## src/rtl/imm_ext_pkg.sv

```systemverilog
// Shared constants and types for the immediate-extender arbiter.
package imm_ext_pkg;

  localparam int unsigned INSTR_W = 32;
  localparam int unsigned IMM_W   = 32;
  localparam int unsigned IMM12_W = 12;
  localparam int unsigned IMM20_W = 20;
  localparam int unsigned OPC_W   = 7;

  localparam logic [OPC_W-1:0] OP_IMM = 7'b0010011;
  localparam logic [OPC_W-1:0] LOAD   = 7'b0000011;
  localparam logic [OPC_W-1:0] JALR   = 7'b1100111;
  localparam logic [OPC_W-1:0] STORE  = 7'b0100011;
  localparam logic [OPC_W-1:0] BRANCH = 7'b1100011;
  localparam logic [OPC_W-1:0] LUI    = 7'b0110111;
  localparam logic [OPC_W-1:0] AUIPC  = 7'b0010111;
  localparam logic [OPC_W-1:0] JAL    = 7'b1101111;

  typedef enum logic [1:0] {
    CTRL_I12 = 2'b00,
    CTRL_B13 = 2'b01,
    CTRL_U20 = 2'b10,
    CTRL_J21 = 2'b11
  } ext_ctrl_e;

  typedef enum logic [1:0] {
    IDLE = 2'b00,
    EXT  = 2'b01,
    RESP = 2'b10
  } state_e;

endpackage

```

## src/rtl/imm_field_decode.sv

```systemverilog
// Slices the RISC-V immediate fields of one instruction and selects the extender mode.
module imm_field_decode
  import imm_ext_pkg::*;
(
  input  logic [INSTR_W-1:0] instr,
  output logic [IMM12_W-1:0] imm12,
  output logic [IMM20_W-1:0] imm20,
  output ext_ctrl_e          ctrl,
  output logic               u_shift,
  output logic               err
);

  // Unknown opcodes fall back to I-type slicing so the extender sees a defined input.
  always_comb begin
    imm12   = instr[31:20];
    imm20   = '0;
    ctrl    = CTRL_I12;
    u_shift = 1'b0;
    err     = 1'b0;
    case (instr[OPC_W-1:0])
      OP_IMM, LOAD, JALR: ;
      STORE: imm12 = {instr[31:25], instr[11:7]};
      BRANCH: begin
        imm12 = {instr[31], instr[7], instr[30:25], instr[11:8]};
        ctrl  = CTRL_B13;
      end
      LUI, AUIPC: begin
        imm12   = '0;
        imm20   = instr[31:12];
        ctrl    = CTRL_U20;
        u_shift = 1'b1;
      end
      JAL: begin
        imm12 = '0;
        imm20 = {instr[31], instr[19:12], instr[20], instr[30:21]};
        ctrl  = CTRL_J21;
      end
      default: err = 1'b1;
    endcase
  end

endmodule

```

## src/rtl/imm_ext_arbiter.sv

```systemverilog
// Round-robin share of one external sign-extender between two decode stages,
// with a registered result returned over a valid/ready handshake.
module imm_ext_arbiter
  import imm_ext_pkg::*;
#(
  parameter int unsigned NUM_REQ = 2,
  parameter int unsigned TAG_W   = 5
) (
  input  logic                       clk,
  input  logic                       rst_n,
  input  logic [NUM_REQ-1:0]         req_valid_i,
  output logic [NUM_REQ-1:0]         req_ready_o,
  input  logic [NUM_REQ*INSTR_W-1:0] req_instr_i,
  input  logic [NUM_REQ*TAG_W-1:0]   req_tag_i,
  output logic [NUM_REQ-1:0]         resp_valid_o,
  input  logic [NUM_REQ-1:0]         resp_ready_i,
  output logic [IMM_W-1:0]           resp_imm_o,
  output logic [TAG_W-1:0]           resp_tag_o,
  output logic                       resp_err_o,
  output logic [IMM12_W-1:0]         ext_imm12_o,
  output logic [IMM20_W-1:0]         ext_imm20_o,
  output logic [1:0]                 ext_ctrl_o,
  input  logic [IMM_W-1:0]           ext_imm32_i
);

  state_e               state_q, state_d;
  logic                 rr_q, rr_d;
  logic                 win_q, win_d;
  logic [INSTR_W-1:0]   instr_q, instr_d;
  logic [TAG_W-1:0]     tag_q, tag_d;
  logic [IMM_W-1:0]     imm_q, imm_d;
  logic                 err_q, err_d;
  logic [NUM_REQ-1:0]   grant;

  logic [IMM12_W-1:0]   dec_imm12;
  logic [IMM20_W-1:0]   dec_imm20;
  ext_ctrl_e            dec_ctrl;
  logic                 dec_u_shift;
  logic                 dec_err;

  // Decode always runs on the latched instruction, so ext outputs only change on a grant.
  imm_field_decode u_decode (
    .instr   (instr_q),
    .imm12   (dec_imm12),
    .imm20   (dec_imm20),
    .ctrl    (dec_ctrl),
    .u_shift (dec_u_shift),
    .err     (dec_err)
  );

  // Single requester wins outright; on contention rr_q picks the winner.
  always_comb begin
    grant = '0;
    case (req_valid_i)
      2'b01:   grant = 2'b01;
      2'b10:   grant = 2'b10;
      2'b11:   grant = rr_q ? 2'b10 : 2'b01;
      default: grant = '0;
    endcase
  end

  always_comb begin
    state_d = state_q;
    rr_d    = rr_q;
    win_d   = win_q;
    instr_d = instr_q;
    tag_d   = tag_q;
    imm_d   = imm_q;
    err_d   = err_q;
    case (state_q)
      IDLE: begin
        if (grant != '0) begin
          win_d   = grant[1];
          rr_d    = ~grant[1];
          instr_d = grant[1] ? req_instr_i[INSTR_W +: INSTR_W] : req_instr_i[0 +: INSTR_W];
          tag_d   = grant[1] ? req_tag_i[TAG_W +: TAG_W] : req_tag_i[0 +: TAG_W];
          state_d = EXT;
        end
      end
      EXT: begin
        // U-type: extender returns the raw 20-bit field; the upper placement happens here.
        if (dec_err)
          imm_d = '0;
        else if (dec_u_shift)
          imm_d = {ext_imm32_i[IMM20_W-1:0], 12'h000};
        else
          imm_d = ext_imm32_i;
        err_d   = dec_err;
        state_d = RESP;
      end
      RESP: begin
        if (resp_ready_i[win_q])
          state_d = IDLE;
      end
      default: state_d = IDLE;
    endcase
  end

  always_ff @(posedge clk or negedge rst_n) begin
    if (!rst_n) begin
      state_q <= IDLE;
      rr_q    <= 1'b0;
      win_q   <= 1'b0;
      instr_q <= '0;
      tag_q   <= '0;
      imm_q   <= '0;
      err_q   <= 1'b0;
    end else begin
      state_q <= state_d;
      rr_q    <= rr_d;
      win_q   <= win_d;
      instr_q <= instr_d;
      tag_q   <= tag_d;
      imm_q   <= imm_d;
      err_q   <= err_d;
    end
  end

  assign req_ready_o  = (state_q == IDLE) ? grant : '0;
  assign resp_valid_o = (state_q == RESP) ? {win_q, ~win_q} : '0;
  assign resp_imm_o   = imm_q;
  assign resp_tag_o   = tag_q;
  assign resp_err_o   = err_q;
  assign ext_imm12_o  = dec_imm12;
  assign ext_imm20_o  = dec_imm20;
  assign ext_ctrl_o   = dec_ctrl;

endmodule

```

## config.mk

```make
export PLATFORM = asap7
export DESIGN_NAME = imm_ext_arbiter
export DESIGN_NICKNAME = d
export VERILOG_FILES = /design/src/rtl/imm_ext_pkg.sv /design/src/rtl/imm_field_decode.sv /design/src/rtl/imm_ext_arbiter.sv
export SDC_FILE = /design/constraint.sdc
export NUM_CORES = 1
export LEC_CHECK = 0
export ABC_AREA = 1
export BUFFER_PORTS_ARGS = -buffer_cell BUFx3_ASAP7_75t_R
export CAP_MARGIN = 20
export CORE_AREA = 1 1 18.1 18.3
export CORNER = BC
export CTS_CLUSTER_SIZE = 10
export DETAILED_ROUTE_END_ITERATION = 12
export DIE_AREA = 0 0 19.1 19.3
export PLACE_DENSITY = 0.49
export RECOVER_POWER = 50
export REMOVE_ABC_BUFFERS = 1
export SYNTH_ARGS = -nofsm -noshare
export SYNTH_HDL_FRONTEND = slang
export SYNTH_SLANG_ARGS = --single-unit
```

## constraint.sdc

```tcl
# times in ps, capacitances in fF
create_clock -name clk -period 210 [get_ports clk]
set_clock_uncertainty 10 [all_clocks]
set_input_delay 21 -clock clk [delete_from_list [all_inputs] [get_ports clk]]
set_output_delay 21 -clock clk [all_outputs]
set_load 2 [all_outputs]
```

-- Word-level counts from Yosys, hierarchy flattened
Cells that the tools add are included.
- register bits: 74
- output and inout bits: 76
- logic and storage cells: 50
- order comparisons: 1
- equality and inequality tests: 15
- muxes and demuxes: 18
- bitwise operators: 2
- reductions and logical operators: 7
- operators by type and width (cell ; number):
    $mux W32 ; 3
    $pmux W20 S2 ; 1
    $pmux W12 S3 ; 1
    $eq A7 B7 Y1 const B ; 3
    $pmux W2 S3 ; 3
    $eq A7 B5 Y1 const B ; 2
    $eq A7 B6 Y1 const B ; 2
    $mux W2 ; 5
    $reduce_or A8 Y1 ; 1
    $eq A7 B2 Y1 const B ; 1
    $eq A2 B2 Y1 const B ; 3
    $mux W5 ; 1
    $eq A2 B1 Y1 const B ; 2
    $mux W1 ; 4
    $ne A2 B2 Y1 const B ; 2
    $reduce_and A2 Y1 ; 2
    $reduce_or A3 Y1 ; 1
    $logic_not A2 Y1 ; 1
    $lt A1 B2 Y1 const B ; 1
    $not A1 Y1 ; 2
    $reduce_bool A2 Y1 ; 1
    $reduce_or A2 Y1 ; 1

-- Depth between registers and ports, before layout
Gate-level depths: netlist of the first run.
- depth after elaboration: 5
- gate-level depth with buffers: 9
- mapped depth without buffers: 8

-- Cells and area by module
Synthesis of the first run repeated with hierarchy kept, for this count alone.
- cells, all modules: 597
- area, all modules: 76.239 µm²
- by module, submodules not included (module ; times used ; cells an instance ; area each (µm²) ; sequential area each (µm²)):
    imm_ext_arbiter ; 1 ; 507 ; 66.179 ; 28.052
    imm_field_decode ; 1 ; 90 ; 10.060 ; 0.000

-- Least setup slack after synthesis of the first run
Ideal clock, no wire load.
- path type: reg-to-output
- start point: reg instr_q[6]
- end point: out ext_imm20_o[10]
- data arrival time: 171.3 ps
- data required time: 179.0 ps
- slack: 7.7 ps
- cell stages (with the launch flop): 8
- buffers on the path: 2
- path through: DFFASRHQNx1 INVx3 NOR2x2 INVx1 NOR2x2 BUFx6f BUFx2 AO32x1
- word-level cells in the longest chain between the ends: 3
- elaborated cells on any way between the ends: 5
- ends and longest elaborated chain (item ; RTL line ; RTL):
    from (decl) ; imm_ext_arbiter.sv:29 ; logic [INSTR_W-1:0] instr_q, instr_d;
    from (signal assigned) ; imm_ext_arbiter.sv:112 ; instr_q <= instr_d;
    $eq A7 B6 Y1 or $eq A7 B5 Y1 (tied branches) ; imm_field_decode.sv:20 ; case (instr[OPC_W-1:0])
    $reduce_or A2 Y1 ; - ;
    $pmux W20 S2 * ; imm_field_decode.sv:20 ;
    to (decl) ; imm_ext_arbiter.sv:21 ; output logic [IMM20_W-1:0] ext_imm20_o,
Mark *: on every way between the ends. The rest lies on a longest branch, timed or not.

-- Final worst setup path of the first run
- start point: reg instr_q[3]
- end point: out ext_imm12_o[6]
- word-level cells in the longest chain between the ends: 3
- elaborated cells on any way between the ends: 7
- ends and longest elaborated chain (item ; RTL line ; RTL):
    $eq A7 B6 Y1 (tied with other cells) ; imm_field_decode.sv:20 ;
    $reduce_or A3 Y1 (no line) ; - ;
    $pmux W12 S3 * ; imm_field_decode.sv:20 ;
    to (decl) ; imm_ext_arbiter.sv:20 ; output logic [IMM12_W-1:0] ext_imm12_o,
Marks and branches as above.

==> metrics.md, run 1 <==
| Metric | Value |
|---|---|
| Worst Setup EP | ext_imm12_o[6] |
| Total negative slack | -1485 ps |
| Peak supply drop | 8.51 mV |
| DRT Pass-1 Iters | 2 |
| Max-Slew Margin vs Limit | roughly 68% |
| Reg2reg path depth | 9 |
| Final hold vios | 0 |
| FF-to-FF Start | instr_q[1] |
| Core area | 290 µm² |
| Synth Flop Type | DFFASRHQNx1 |
| Worst-skew pair later-pin latency | between 40 and 50 ps |
| Residual DRC | 0 |
| Final worst path period share | 120% |
| CP Launch Point | instr_q[3] |
| RSZ-0062 raised after global routing | yes |
| Ys async rst share | between 90% and 100% |
| Setup crit end kind | output port |
| Initial DRC count | 154 |
| Largest net degree at the start of global routing | 33 |
| M4 WL post-DR | around 270 µm |
| Initial Util | 24.8% |
| Final setup viols | 66 |
| Worst reg2reg setup slack | -9 ps |
| Largest family of logic cells by synthesized area | compound AO/OA/AOI/OAI gates |
| Die W | between 15 and 20 µm |
| Bufs on Longest Clock Path | 2 |
| Fin worst setup slack | -41.1 ps |
| Post-synthesis xor/xnor area fraction | 0% |
| Cell with the most instances after synthesis | INVx1 |
| DR WL/cell | ~2.1 µm |
| Worst min-delay path class | in2reg |
| Wl on M2 | 973 µm |
| Total Wirelength | 2490 µm |
| Multi-input logic area | around 37 µm² |
| Register area share after synthesis | about two fifths |
| First-pass GRT wire length | around 3700 µm |
| Detail Route Antenna Nets | 0 |
| Seq cells post-synth | 74 |
| Min Tclk post-route | 251 ps |
| Critical Path AT | between 200 and 250 ps |
| Max Cap Viol | 0 |
| Syn Area/Cell | 0.133 µm² |
| Clock transition at path regs | 19 ps |
| Vias post-DR | slightly above 7000 |
| Simple-gate share of the synthesized area | between 10% and 20% |
| Leading area contributor after synthesis | DFFASRHQNx1 |
| IO Count | between 150 and 200 |
| Rows | 63 |
| Pins Over Slew Limit | 0 |
| # diodes | 0 |
| All-layer global routing usage | 7.98% |
| Area grow syn2layout | 63.6% |
| Die Footprint | 369 µm² |
| Root buffer cell | BUFx4 |
| List of most frequent post-synthesis cells | INVx1, DFFASRHQNx1, AO21x1 |
| Worst-path fanout max | 6 |
| Final Non-Filler Cells | ~1200 |
| Routability cong. | between 0.5 and 0.6 |
| Die height | slightly below 20 µm |
| CP startpoint kind | flop |
| Number of global-route vias before repair | roughly 6800 |
| PD cells | around 30000 mW/mm² |
| Adder-cell share of the synthesized area | 0% |
| Total overflow reported by the global router | 0 |
| Share of cells above drive strength 1 | a little under three fifths |
| HPWL after DPL | 1630 µm |
| Vias per std cell | around 6.0 |
| Synthesized netlist cell count | approximately 540 |
| Fillers | between 1500 and 2000 |
| Post-Place Cells | approximately 920 |
| Leakage | 68.9 nW |
| Worst R2R End | resp_imm_o[19] |
| Yosys top cell area share | 39.0% |
| Failing checks | negative setup slack |
| Complex-gate fraction of the synthesized area | between 30% and 40% |
| CTS H-tree depth | 3 |
| WL M3 | roughly 1200 µm |
| Critical path class | reg2out |
| Worst Hold Margin | approximately 2.0 ps |
| # port buffers | 187 |
| Ys Warns | 1 |
| Clock sink count | 74 |
| Worst EP required | around 180 ps |
| Peak Freq | between 3000 and 4000 MHz |
| Cts bufs inserted | 9 |
| Synth Cell Area | 72.0 µm² |
| Synth cell types | 25 |
| Storage element area | around 28 µm² |
| Status | finished with violations |
| Leading post-synthesis cells by cell area | DFFASRHQNx1, OAI21x1, AO21x1 |
| Worst Tran Pin Value | ~100 ps |
| CTS tree | built |
| Nets | about 1200 |
report_power, final:
| group | switching, mW | internal (mW) | leakage, nW | total, mW |
|---|---|---|---|---|
| sequential | 0.132 | 0.758 | 8.24 | 0.890 |
| combinational | 1.16 | 1.07 | 59.2 | 2.23 |
| clock | 0.192 | 0.202 | 1.43 | 0.394 |
critical path, stage by stage (launching register included):
cell and delay [ps]:
DFFASRHQNx1 52, BUFx3 18, NOR2x1 10, NAND2x2 13
INVx2 10, NAND2x2 11, NAND3x2 12, BUFx6f 17
OAI21x1 10, BUFx3 16
sequential cells by signal, indices dropped and copies added (netlist names):
name and count:
resp_tag_o 5, instr_q 32, rr_q 1, state_q 2, resp_err_o 1, resp_imm_o 32
win_q 1
how the worst min path moves through the flow:
stage	cells past startpoint	start	end	slack (ps)
2_1_floorplan	0	rst_n	instr_q[0]	-6
3_3_place_gp	1	rst_n	resp_imm_o[21]	20
3_5_place_dp	1	rst_n	resp_imm_o[22]	21
4_1_cts	3	req_instr_i[37]	instr_q[5]	-10
5_1_grt	5	ext_imm32_i[1]	resp_imm_o[1]	0.06
6_report	5	ext_imm32_i[1]	resp_imm_o[1]	2
layout make-up:
cell class / count / area share [%]
flip-flops and latches: 74 / 23.8
tie cells: 74 / 2.75
clock buffers: 14 / 1.45
well taps: 126 / 3.12
repair buffers: 468 / 33.9
multi-input cells: 337 / 31.5
inverters: 87 / 3.39
clock inverters: 1 / 0.0619
cells by family (layout without fill, tap and decap cells):
family / Yosys count / in the layout
other: 1 / 74
and+or+nand+nor: 132 / 132
DFF: 74 / 74
buffers and inverters: 129 / 570
AOI/OAI and AO/OA: 205 / 205
metrics by stage:
step | power [mW] | cell area [µm²] | setup slack, ps | util (%)
after floorplan | 2.14 | 71.2 | -105 | -
after global placement | 2.74 | 94.9 | 4.14 | 32.7
after detailed placement | 2.73 | 94.9 | 4.31 | 32.7
after CTS | 3.43 | 114 | -44.3 | 39.2
after global routing | 3.64 | 118 | -51.3 | 40.6
final | 3.51 | 118 | -41.1 | 40.6
timing repair:
action,in CTS,in global routing
endpoints found under the hold margin,97,20
setup buffers,19,7
resized for setup,20,38
gates cloned,5,7
hold buffers,192,19
pin swaps,16,11
setup endpoints to repair,35,89
metal layers:
layer | share of wire (%) | global-route usage (%) | vias to the layer above
M6 | 0 | 0 | 0
M3 | 47 | 15.9 | 437
M1 | - | - | 2755
M4 | 11 | 3.42 | 70
M7 | 0 | 0 | -
M5 | 2.5 | 1.60 | 0
M2 | 39 | 17.9 | 3868
cell usage in the layout, fill, tap and decap left out:
cell type,count
AND2x2,42
AND2x4,1
AND4x1,12
AO21x1,72
AO21x2,1
AO32x1,19
AOI21x1,1
AOI22x1,12
BUFx12,2
BUFx12f,3
BUFx2,217
BUFx3,220
BUFx4,11
BUFx4f,3
BUFx6f,25
BUFx8,1
DFFASRHQNx1,74
INVx1,77
INVx2,7
INVx3,4
NAND2x1,19
NAND2x2,4
NAND3x1,1
NAND3x2,4
NOR2x1,31
NOR2x2,16
NOR3x1,2
OA22x2,28
OAI21x1,68
OAI22x1,4
TIEHIx1,74
(Power assumes the default switching activity.)
==> run 2, diff against run 1 <==
==> constraint.sdc (replaced) <==
# times in ps, capacitances in fF
create_clock -name clk -period 210 [get_ports clk]
set_clock_uncertainty 10 [all_clocks]
set_input_delay 10.5 -clock clk [delete_from_list [all_inputs] [get_ports clk]]
set_output_delay 10.5 -clock clk [all_outputs]
set_load 2 [all_outputs]
==> run 2 against run 1 <==
  * The run still ends with negative setup slack unresolved
  * Cell count is 8.0% higher
  * Final area is 5.0% higher
  * Hold slack worse by 0.081 ps
  * Via count is 7.1% higher
  * Count of clock-buffer cells in the layout is 2 lower
  * Global-route usage hardly changed
  * Register-to-register slack better by 2 ps
  * Clock power is 8.1% lower
  * Maximum frequency is 4.5% higher
  * Total power is 2.6% higher
  * Sequential cell count stayed put
  * Critical path type unchanged
  * Largest cell class unchanged
  * Highest routed layer unchanged
==> metrics.md, run 2 (synthesis results as in run 1) <==
| Metric | Value |
|---|---|
| Fin worst setup slack | -30.3 ps (was -41.1 ps) |
| Max-Slew Margin vs Limit | 55.5% (was 68.4%) |
| Die height | 19.3 µm (unchanged) |
| Total Wirelength | 2570 µm (was 2490 µm) |
| PD cells | 29100 mW/mm² (was 29800 mW/mm²) |
| Vias post-DR | 7638 (was 7130) |
| Worst R2R End | resp_imm_o[28] (was resp_imm_o[19]) |
| Design area | 124 µm² (was 118 µm²) |
| Core area | 290 µm² (unchanged) |
| Rows | 63 (unchanged) |
| Peak Freq | 4160 MHz (was 3980 MHz) |
| Pins Over Slew Limit | 0 (unchanged) |
| Final hold vios | 0 (unchanged) |
| Initial DRC count | 141 (was 154) |
| Share of cells above drive strength 1 | 58.7% (was 55.8%) |
| Setup crit end kind | output port (unchanged) |
| Total power | 3.60 mW (was 3.51 mW) |
| Post-Place Cell Area | 94.6 µm² (was 94.9 µm²) |
| Largest net degree at the start of global routing | 36 (was 33) |
| Status | finished with violations (unchanged) |
| CTS tree | built (unchanged) |
| Wl on M2 | 1010 µm (was 973 µm) |
| Failing checks | negative setup slack (unchanged) |
| Max Cap Viol | 0 (unchanged) |
| Worst hold path depth | 6 (was 5) |
| Hold EP | instr_q[1] (was resp_imm_o[1]) |
| Nets | 1257 (was 1163) |
| Initial Util | 24.8% (unchanged) |
| # diodes | 0 (unchanged) |
| Clock sink count | 74 (unchanged) |
| WL M3 | 1240 µm (was 1180 µm) |
| DRT Pass-1 Iters | 4 (was 2) |
| Worst reg2reg setup slack | -7 ps (was -9 ps) |
| Commonest non-fill, non-tap cell in the layout | BUFx2 (was BUFx3) |
| IO Count | 188 (unchanged) |
| Residual DRC | 0 (unchanged) |
| Critical Path AT | 220 ps (about the same) |
| CP startpoint kind | flop (unchanged) |
| Bufs on Longest Clock Path | 2 (unchanged) |
| Number of global-route vias before repair | 6834 (was 6818) |
| Total overflow reported by the global router | 0 (unchanged) |
| Worst-path fanout max | 6 (unchanged) |
| Root buffer cell | BUFx4 (unchanged) |
| Die W | 19.1 µm (unchanged) |
| Detail Route Antenna Nets | 0 (unchanged) |
| # port buffers | 187 (unchanged) |
| Leakage | 72.0 nW (was 68.9 nW) |
| Worst Tran Pin Value | 143 ps (was 101 ps) |
| RSZ-0062 raised after global routing | yes (unchanged) |
| Final Non-Filler Cells | 1276 (was 1181) |
| Post-Place Cells | 914 (was 917) |
| Final setup viols | 66 (unchanged) |
| First-pass GRT wire length | 3670 µm (was 3680 µm) |
| Final worst path period share | 114% (was 120%) |
| M4 WL post-DR | 243 µm (was 268 µm) |
| Vias per std cell | 5.99 (was 6.04) |
| All-layer global routing usage | 8.01% (was 7.98%) |
| Worst min-delay path class | in2reg (unchanged) |
| Reg2reg path depth | 9 (unchanged) |
| Worst EP required | 190 ps (was 179 ps) |
| DR top layer | M5 (unchanged) |
| Min Tclk post-route | 240 ps (was 251 ps) |
| HPWL after DPL | 1610 µm (was 1630 µm) |
| Critical path class | reg2out (unchanged) |
| Hold Path Origin | req_instr_i[33] (was ext_imm32_i[1]) |
| CTS H-tree depth | 3 (unchanged) |
| Die Footprint | 369 µm² (unchanged) |
| Routability cong. | 0.549 (was 0.538) |
| Total negative slack | -1071 ps (was -1485 ps) |
| Area grow syn2layout | 71.8% (was 63.6%) |
| Cts bufs inserted | 9 (unchanged) |
| FF-to-FF Start | instr_q[0] (was instr_q[1]) |
| Worst-skew pair later-pin latency | 48 ps (was 47 ps) |
| Clock transition at path regs | 17 ps (was 19 ps) |
| DR WL/cell | 2.01 µm (was 2.10 µm) |
| Most frequent cells in the layout | BUFx2, BUFx3, INVx1 (was BUFx3, BUFx2, INVx1) |
| Peak supply drop | 8.22 mV (was 8.51 mV) |
-- run 2: cell count changes in the layout (fill, tap and decap cells not counted), moves of 2 or more --
cell and change:
BUFx2 +95, NOR2x1 +5, NOR2x2 -5, BUFx12f -3
BUFx3 +3, BUFx4 -2, BUFx4f -2, NAND3x1 +2
NAND3x2 -2
-- run 2: worst max-delay path by stage --
stage	startpoint	end	slack [ps]	depth (start not counted)
after floorplan	state_q[1]	instr_q[10]	-105	5
after global placement	instr_q[2]	ext_imm12_o[7]	11	8
after detailed placement	instr_q[0]	ext_imm12_o[7]	9	8
after CTS	instr_q[3]	ext_imm12_o[7]	-30	8
after global routing	instr_q[0]	ext_imm12_o[1]	-40	7
final	instr_q[3]	ext_imm12_o[7]	-30	8
-- run 2: through the flow --
step	util (%)	setup slack, ps	hold slack [ps]
after detailed placement	32.6	9.46	12.5
after floorplan	-	-105	-16.4
final	42.6	-30.3	1.90
after CTS	39.2	-30.2	-38.5
after global placement	32.6	10.9	12.2
after global routing	42.6	-39.5	0.0266
-- run 2: critical path: stages (launching register included) --
cell and delay (ps):
DFFASRHQNx1 47, BUFx3 21, AND2x4 16, NAND2x2 12, NOR2x2 13, BUFx6f 18
AOI22x1 14, OAI21x1 10, BUFx3 15
-- run 2: where the power goes --
group | internal [mW] | total, mW | leakage, nW | switching [mW]
Combinational | 1.17 | 2.35 | 62.5 | 1.18
Clock | 0.157 | 0.362 | 1.21 | 0.206
Sequential | 0.758 | 0.887 | 8.24 | 0.130
Total | 2.08 | 3.60 | 72.0 | 1.52
-- run 2: per-layer routing --
metal  GRT usage, %  vias to the layer above
M5             1.41                        0
M1                -                     2946
M3             15.7                      459
M6                0                        0
M7                0                        -
M2             18.1                     4157
M4             3.91                       76
-- run 2: what timing repair did --
item                                    4_1_cts  5_1_grt
endpoints found under the setup margin       36       74
hold buffers                                193      113
hold endpoints to repair                    106       60
gates cloned                                  6        5
pin swaps                                    16       12
setup buffers                                21        9
resized for setup                            25       18
-- run 2: final cells by class --
cell class,count,area [µm²]
Fill cell,1504,167
Timing Repair Buffer,562,46.5
Multi-Input combinational cell,337,36.6
Sequential cell,74,28.1
Inverter,87,3.97
Tap cell,126,3.67
Tie cell,74,3.24
Clock buffer,12,1.30
Clock inverter,4,0.306
==> run 3, diff against run 2 <==
Clock period 210 ps to 250 ps, I/O delays scaled along.
==> run 3 against run 2 <==
  * The flow finishes with violations (negative hold slack)
  * Wire length shrank 6.2%
  * First-iteration DRC count shrank 16%
  * Via count shrank 3.7%
  * Sequential power decreased by 16%
  * Critical endpoint is now ext_imm20_o[7]
==> metrics.md, run 3 (synthesis results as in run 1) <==
| Metric | Value |
|---|---|
| Critical Path AT | 226 ps (was 220 ps) |
| Worst path max stage delay | 51 ps (was 47 ps) |
| Total overflow reported by the global router | 0 (unchanged) |
| Hold Path Origin | ext_imm32_i[18] (was req_instr_i[33]) |
| Grt M4 use | 4.13% (was 3.91%) |
| Most Used Layer, Global Route | M2 (unchanged) |
| Worst path depth | 6 (was 8) |
| Sequential Power Share | 25.4% (was 24.6%) |
| Largest net degree at the start of global routing | 46 (was 36) |
| Final hold vios | 1 (was 0) |
| Peak Freq | 4020 MHz |
| CTS tree | built (unchanged) |
| GR Layer Usage M3 | 14.2% (was 15.7%) |
| Initial Util | 24.8% (unchanged) |
| Total power | 2.94 mW (was 3.60 mW) |
| Die Footprint | 369 µm² (unchanged) |
| Final worst path period share | 99.4% |
| Worst path bufs/invs | 2 (was 3) |
| Final Non-Filler Cells | 1218 (was 1276) |
| Critical path class | reg2out (unchanged) |
| Logic pwr share | 63.9% (was 65.3%) |
| Clock sink count | 74 (unchanged) |
| Routability cong. | 0.541 (was 0.549) |
| Clock power frac | 10.7% (was 10.1%) |
| Worst min-delay path class | in2reg (unchanged) |
| Slowest-stage cell, CP | DFFASRHQNx1 (unchanged) |
| Storage element area | 28.1 µm² (unchanged) |
| Core area | 290 µm² (unchanged) |
| NetSw | 1.25 mW (was 1.52 mW) |
| Vias post-DR | 7352 (was 7638) |
| Setup crit end kind | output port (unchanged) |
| DRT Pass-1 Iters | 4 (unchanged) |
| Util after Layout | 40.4% (was 42.6%) |
| Area grow syn2layout | 63.1% (was 71.8%) |
| Die W | 19.1 µm (unchanged) |
| Critical path, cell by cell | NOR2x2 > BUFx6f > NAND2x2 > NOR2x2 > AO32x1 > BUFx3 (was BUFx3 > AND2x4 > NAND2x2 > NOR2x2 > BUFx6f > AOI22x1 > OAI21x1 > BUFx3) |
| CP dominant cell by count | NOR2x2 (was BUFx3) |
| CP Launch Point | instr_q[0] (was instr_q[3]) |
| Post-Place Cells | 906 (was 914) |
| Number of global-route vias before repair | 6714 (was 6834) |
| Min Tclk post-route | approximately 250 ps |
| DR WL/cell | 1.97 µm (was 2.01 µm) |
| All-layer global routing usage | 7.65% (was 8.01%) |
| Failing checks | negative hold slack (was negative setup slack) |
| HPWL after DPL | 1540 µm (was 1610 µm) |
| PD cells | 25100 mW/mm² (was 29100 mW/mm²) |
| Fillers | 1540 (was 1504) |
| Detail Route Antenna Nets | 0 (unchanged) |
| Root buffer cell | BUFx4 (unchanged) |
| Share of cells above drive strength 1 | 56.0% (was 58.7%) |
| Worst Setup EP | ext_imm20_o[7] (was ext_imm12_o[7]) |
| Reg2reg path depth | 10 (was 9) |
| # diodes | 0 (unchanged) |
| GRT M2 Usage | 17.6% (was 18.1%) |
| CP startpoint kind | flop (unchanged) |
| Sw Share | 42.4% (was 42.1%) |
| Vias per std cell | 6.04 (was 5.99) |
| FF-to-FF Start | instr_q[2] (was instr_q[0]) |
| Most frequent cells in the layout | BUFx2, BUFx3, INVx1 (unchanged) |
| IO Count | 188 (unchanged) |
| Commonest non-fill, non-tap cell in the layout | BUFx2 (unchanged) |
| CTS H-tree depth | 3 (unchanged) |
| Internal power | 1.69 mW (was 2.08 mW) |
| Max Cap Viol | 0 (unchanged) |
| Cts bufs inserted | 9 (unchanged) |
| Max-Slew Margin vs Limit | 42.9% (was 55.5%) |
| Die height | 19.3 µm (unchanged) |
| Worst EP required | 228 ps (was 190 ps) |
| RSZ-0062 raised after global routing | yes (unchanged) |
| Post-place setup slack | 35.7 ps (was 9.46 ps) |
| Fin worst setup slack | 1.50 ps (was -30.3 ps) |
| Peak supply drop | 9.82 mV (was 8.22 mV) |
| Status | finished with violations (unchanged) |
| Worst-skew pair later-pin latency | 49 ps (was 48 ps) |
| Kind of cell adding the most delay to the critical path | simple AND/OR/NAND/NOR gates (was buffers and inverters) |
| First-pass GRT wire length | 3530 µm (was 3670 µm) |
| Rows | 63 (unchanged) |
| Worst reg2reg setup slack | 5 ps (was -7 ps) |
| Worst R2R End | resp_imm_o[31] (was resp_imm_o[28]) |
| Leakage | 66.1 nW (was 72.0 nW) |
| Bufs on Longest Clock Path | 2 (unchanged) |
| # port buffers | 187 (unchanged) |
| Worst Hold Margin | -0.0484 ps (was 1.90 ps) |
| Initial DRC count | 119 (was 141) |
| Worst-path fanout max | 11 (was 6) |
| Pins Over Slew Limit | 0 (unchanged) |
| Final setup viols | 0 (was 66) |
| Residual DRC | 0 (unchanged) |
| Worst Tran Pin Value | 183 ps (was 143 ps) |
| Total Wirelength | 2410 µm (was 2570 µm) |
| Multi-input logic area | 36.7 µm² (was 36.6 µm²) |
| Nets | 1199 (was 1257) |
| Clock transition at path regs | 20 ps (was 17 ps) |
run 3: cell count changes in the layout (fill, tap and decap cells not counted), sizes merged:
cell,before,now
BUF,574,513
NAND3,5,6
NOR2,47,49
run 3: tightest hold or removal path, stage by stage:
cell and delay [ps]:
BUFx2 11, BUFx3 11, INVx1 9, NOR2x1 11
OAI21x1 10, OAI21x1 6
run 3: power groups by stage:
stage | combinational, mW | clock [mW] | sequential [mW]
2_1_floorplan | 1.01 | 0 | 0.783
3_3_place_gp | 1.47 | 0 | 0.776
3_5_place_dp | 1.47 | 0 | 0.778
4_1_cts | 1.79 | 0.319 | 0.751
5_1_grt | 1.97 | 0.332 | 0.756
6_report | 1.88 | 0.315 | 0.747
run 3: layout make-up:
cell class,instances,area share (%)
repair buffers,501,34.2
multi-input cells,340,31.3
flip-flops and latches,74,23.9
inverters,87,3.35
well taps,126,3.13
tie cells,74,2.76
clock buffers,12,1.14
clock inverters,4,0.261
run 3: worst min path at each step:
stage | endpoint | slack, ps | cells after the start
finish | resp_imm_o[18] | -0.05 | 6
global route | instr_q[0] | -0.2 | 6
CTS | instr_q[0] | -25 | 4
detailed placement | instr_q[28] | 15 | 3
global placement | instr_q[28] | 15 | 3
floorplan | instr_q[0] | -14 | 0
run 3: stage by stage:
step,TNS [ps],instance area (µm²)
after global placement,0,93.2
after detailed placement,0,93.2
after floorplan,-3571,71.2
after CTS,-0.103,110
final,0,117
after global routing,-165,117
run 3: routing by layer:
layer / share of wire (%) / wire length [µm] / vias to the layer above
M5: 2.9 / 70 / 0
M4: 12 / 296 / 78
M3: 46 / 1100 / 493
M2: 39 / 937 / 3947
M7: 0 / 0 / -
M6: 0 / 0 / 0
M1: - / - / 2834
run 3: repair_timing:
item | in CTS | in global routing
setup buffers | 13 | 2
endpoints found under the hold margin | 116 | 46
hold buffers | 188 | 90
setup endpoints to repair | 35 | 40
pin swaps | 2 | 7
gates cloned | 2 | 2
gates resized for setup | 9 | 4
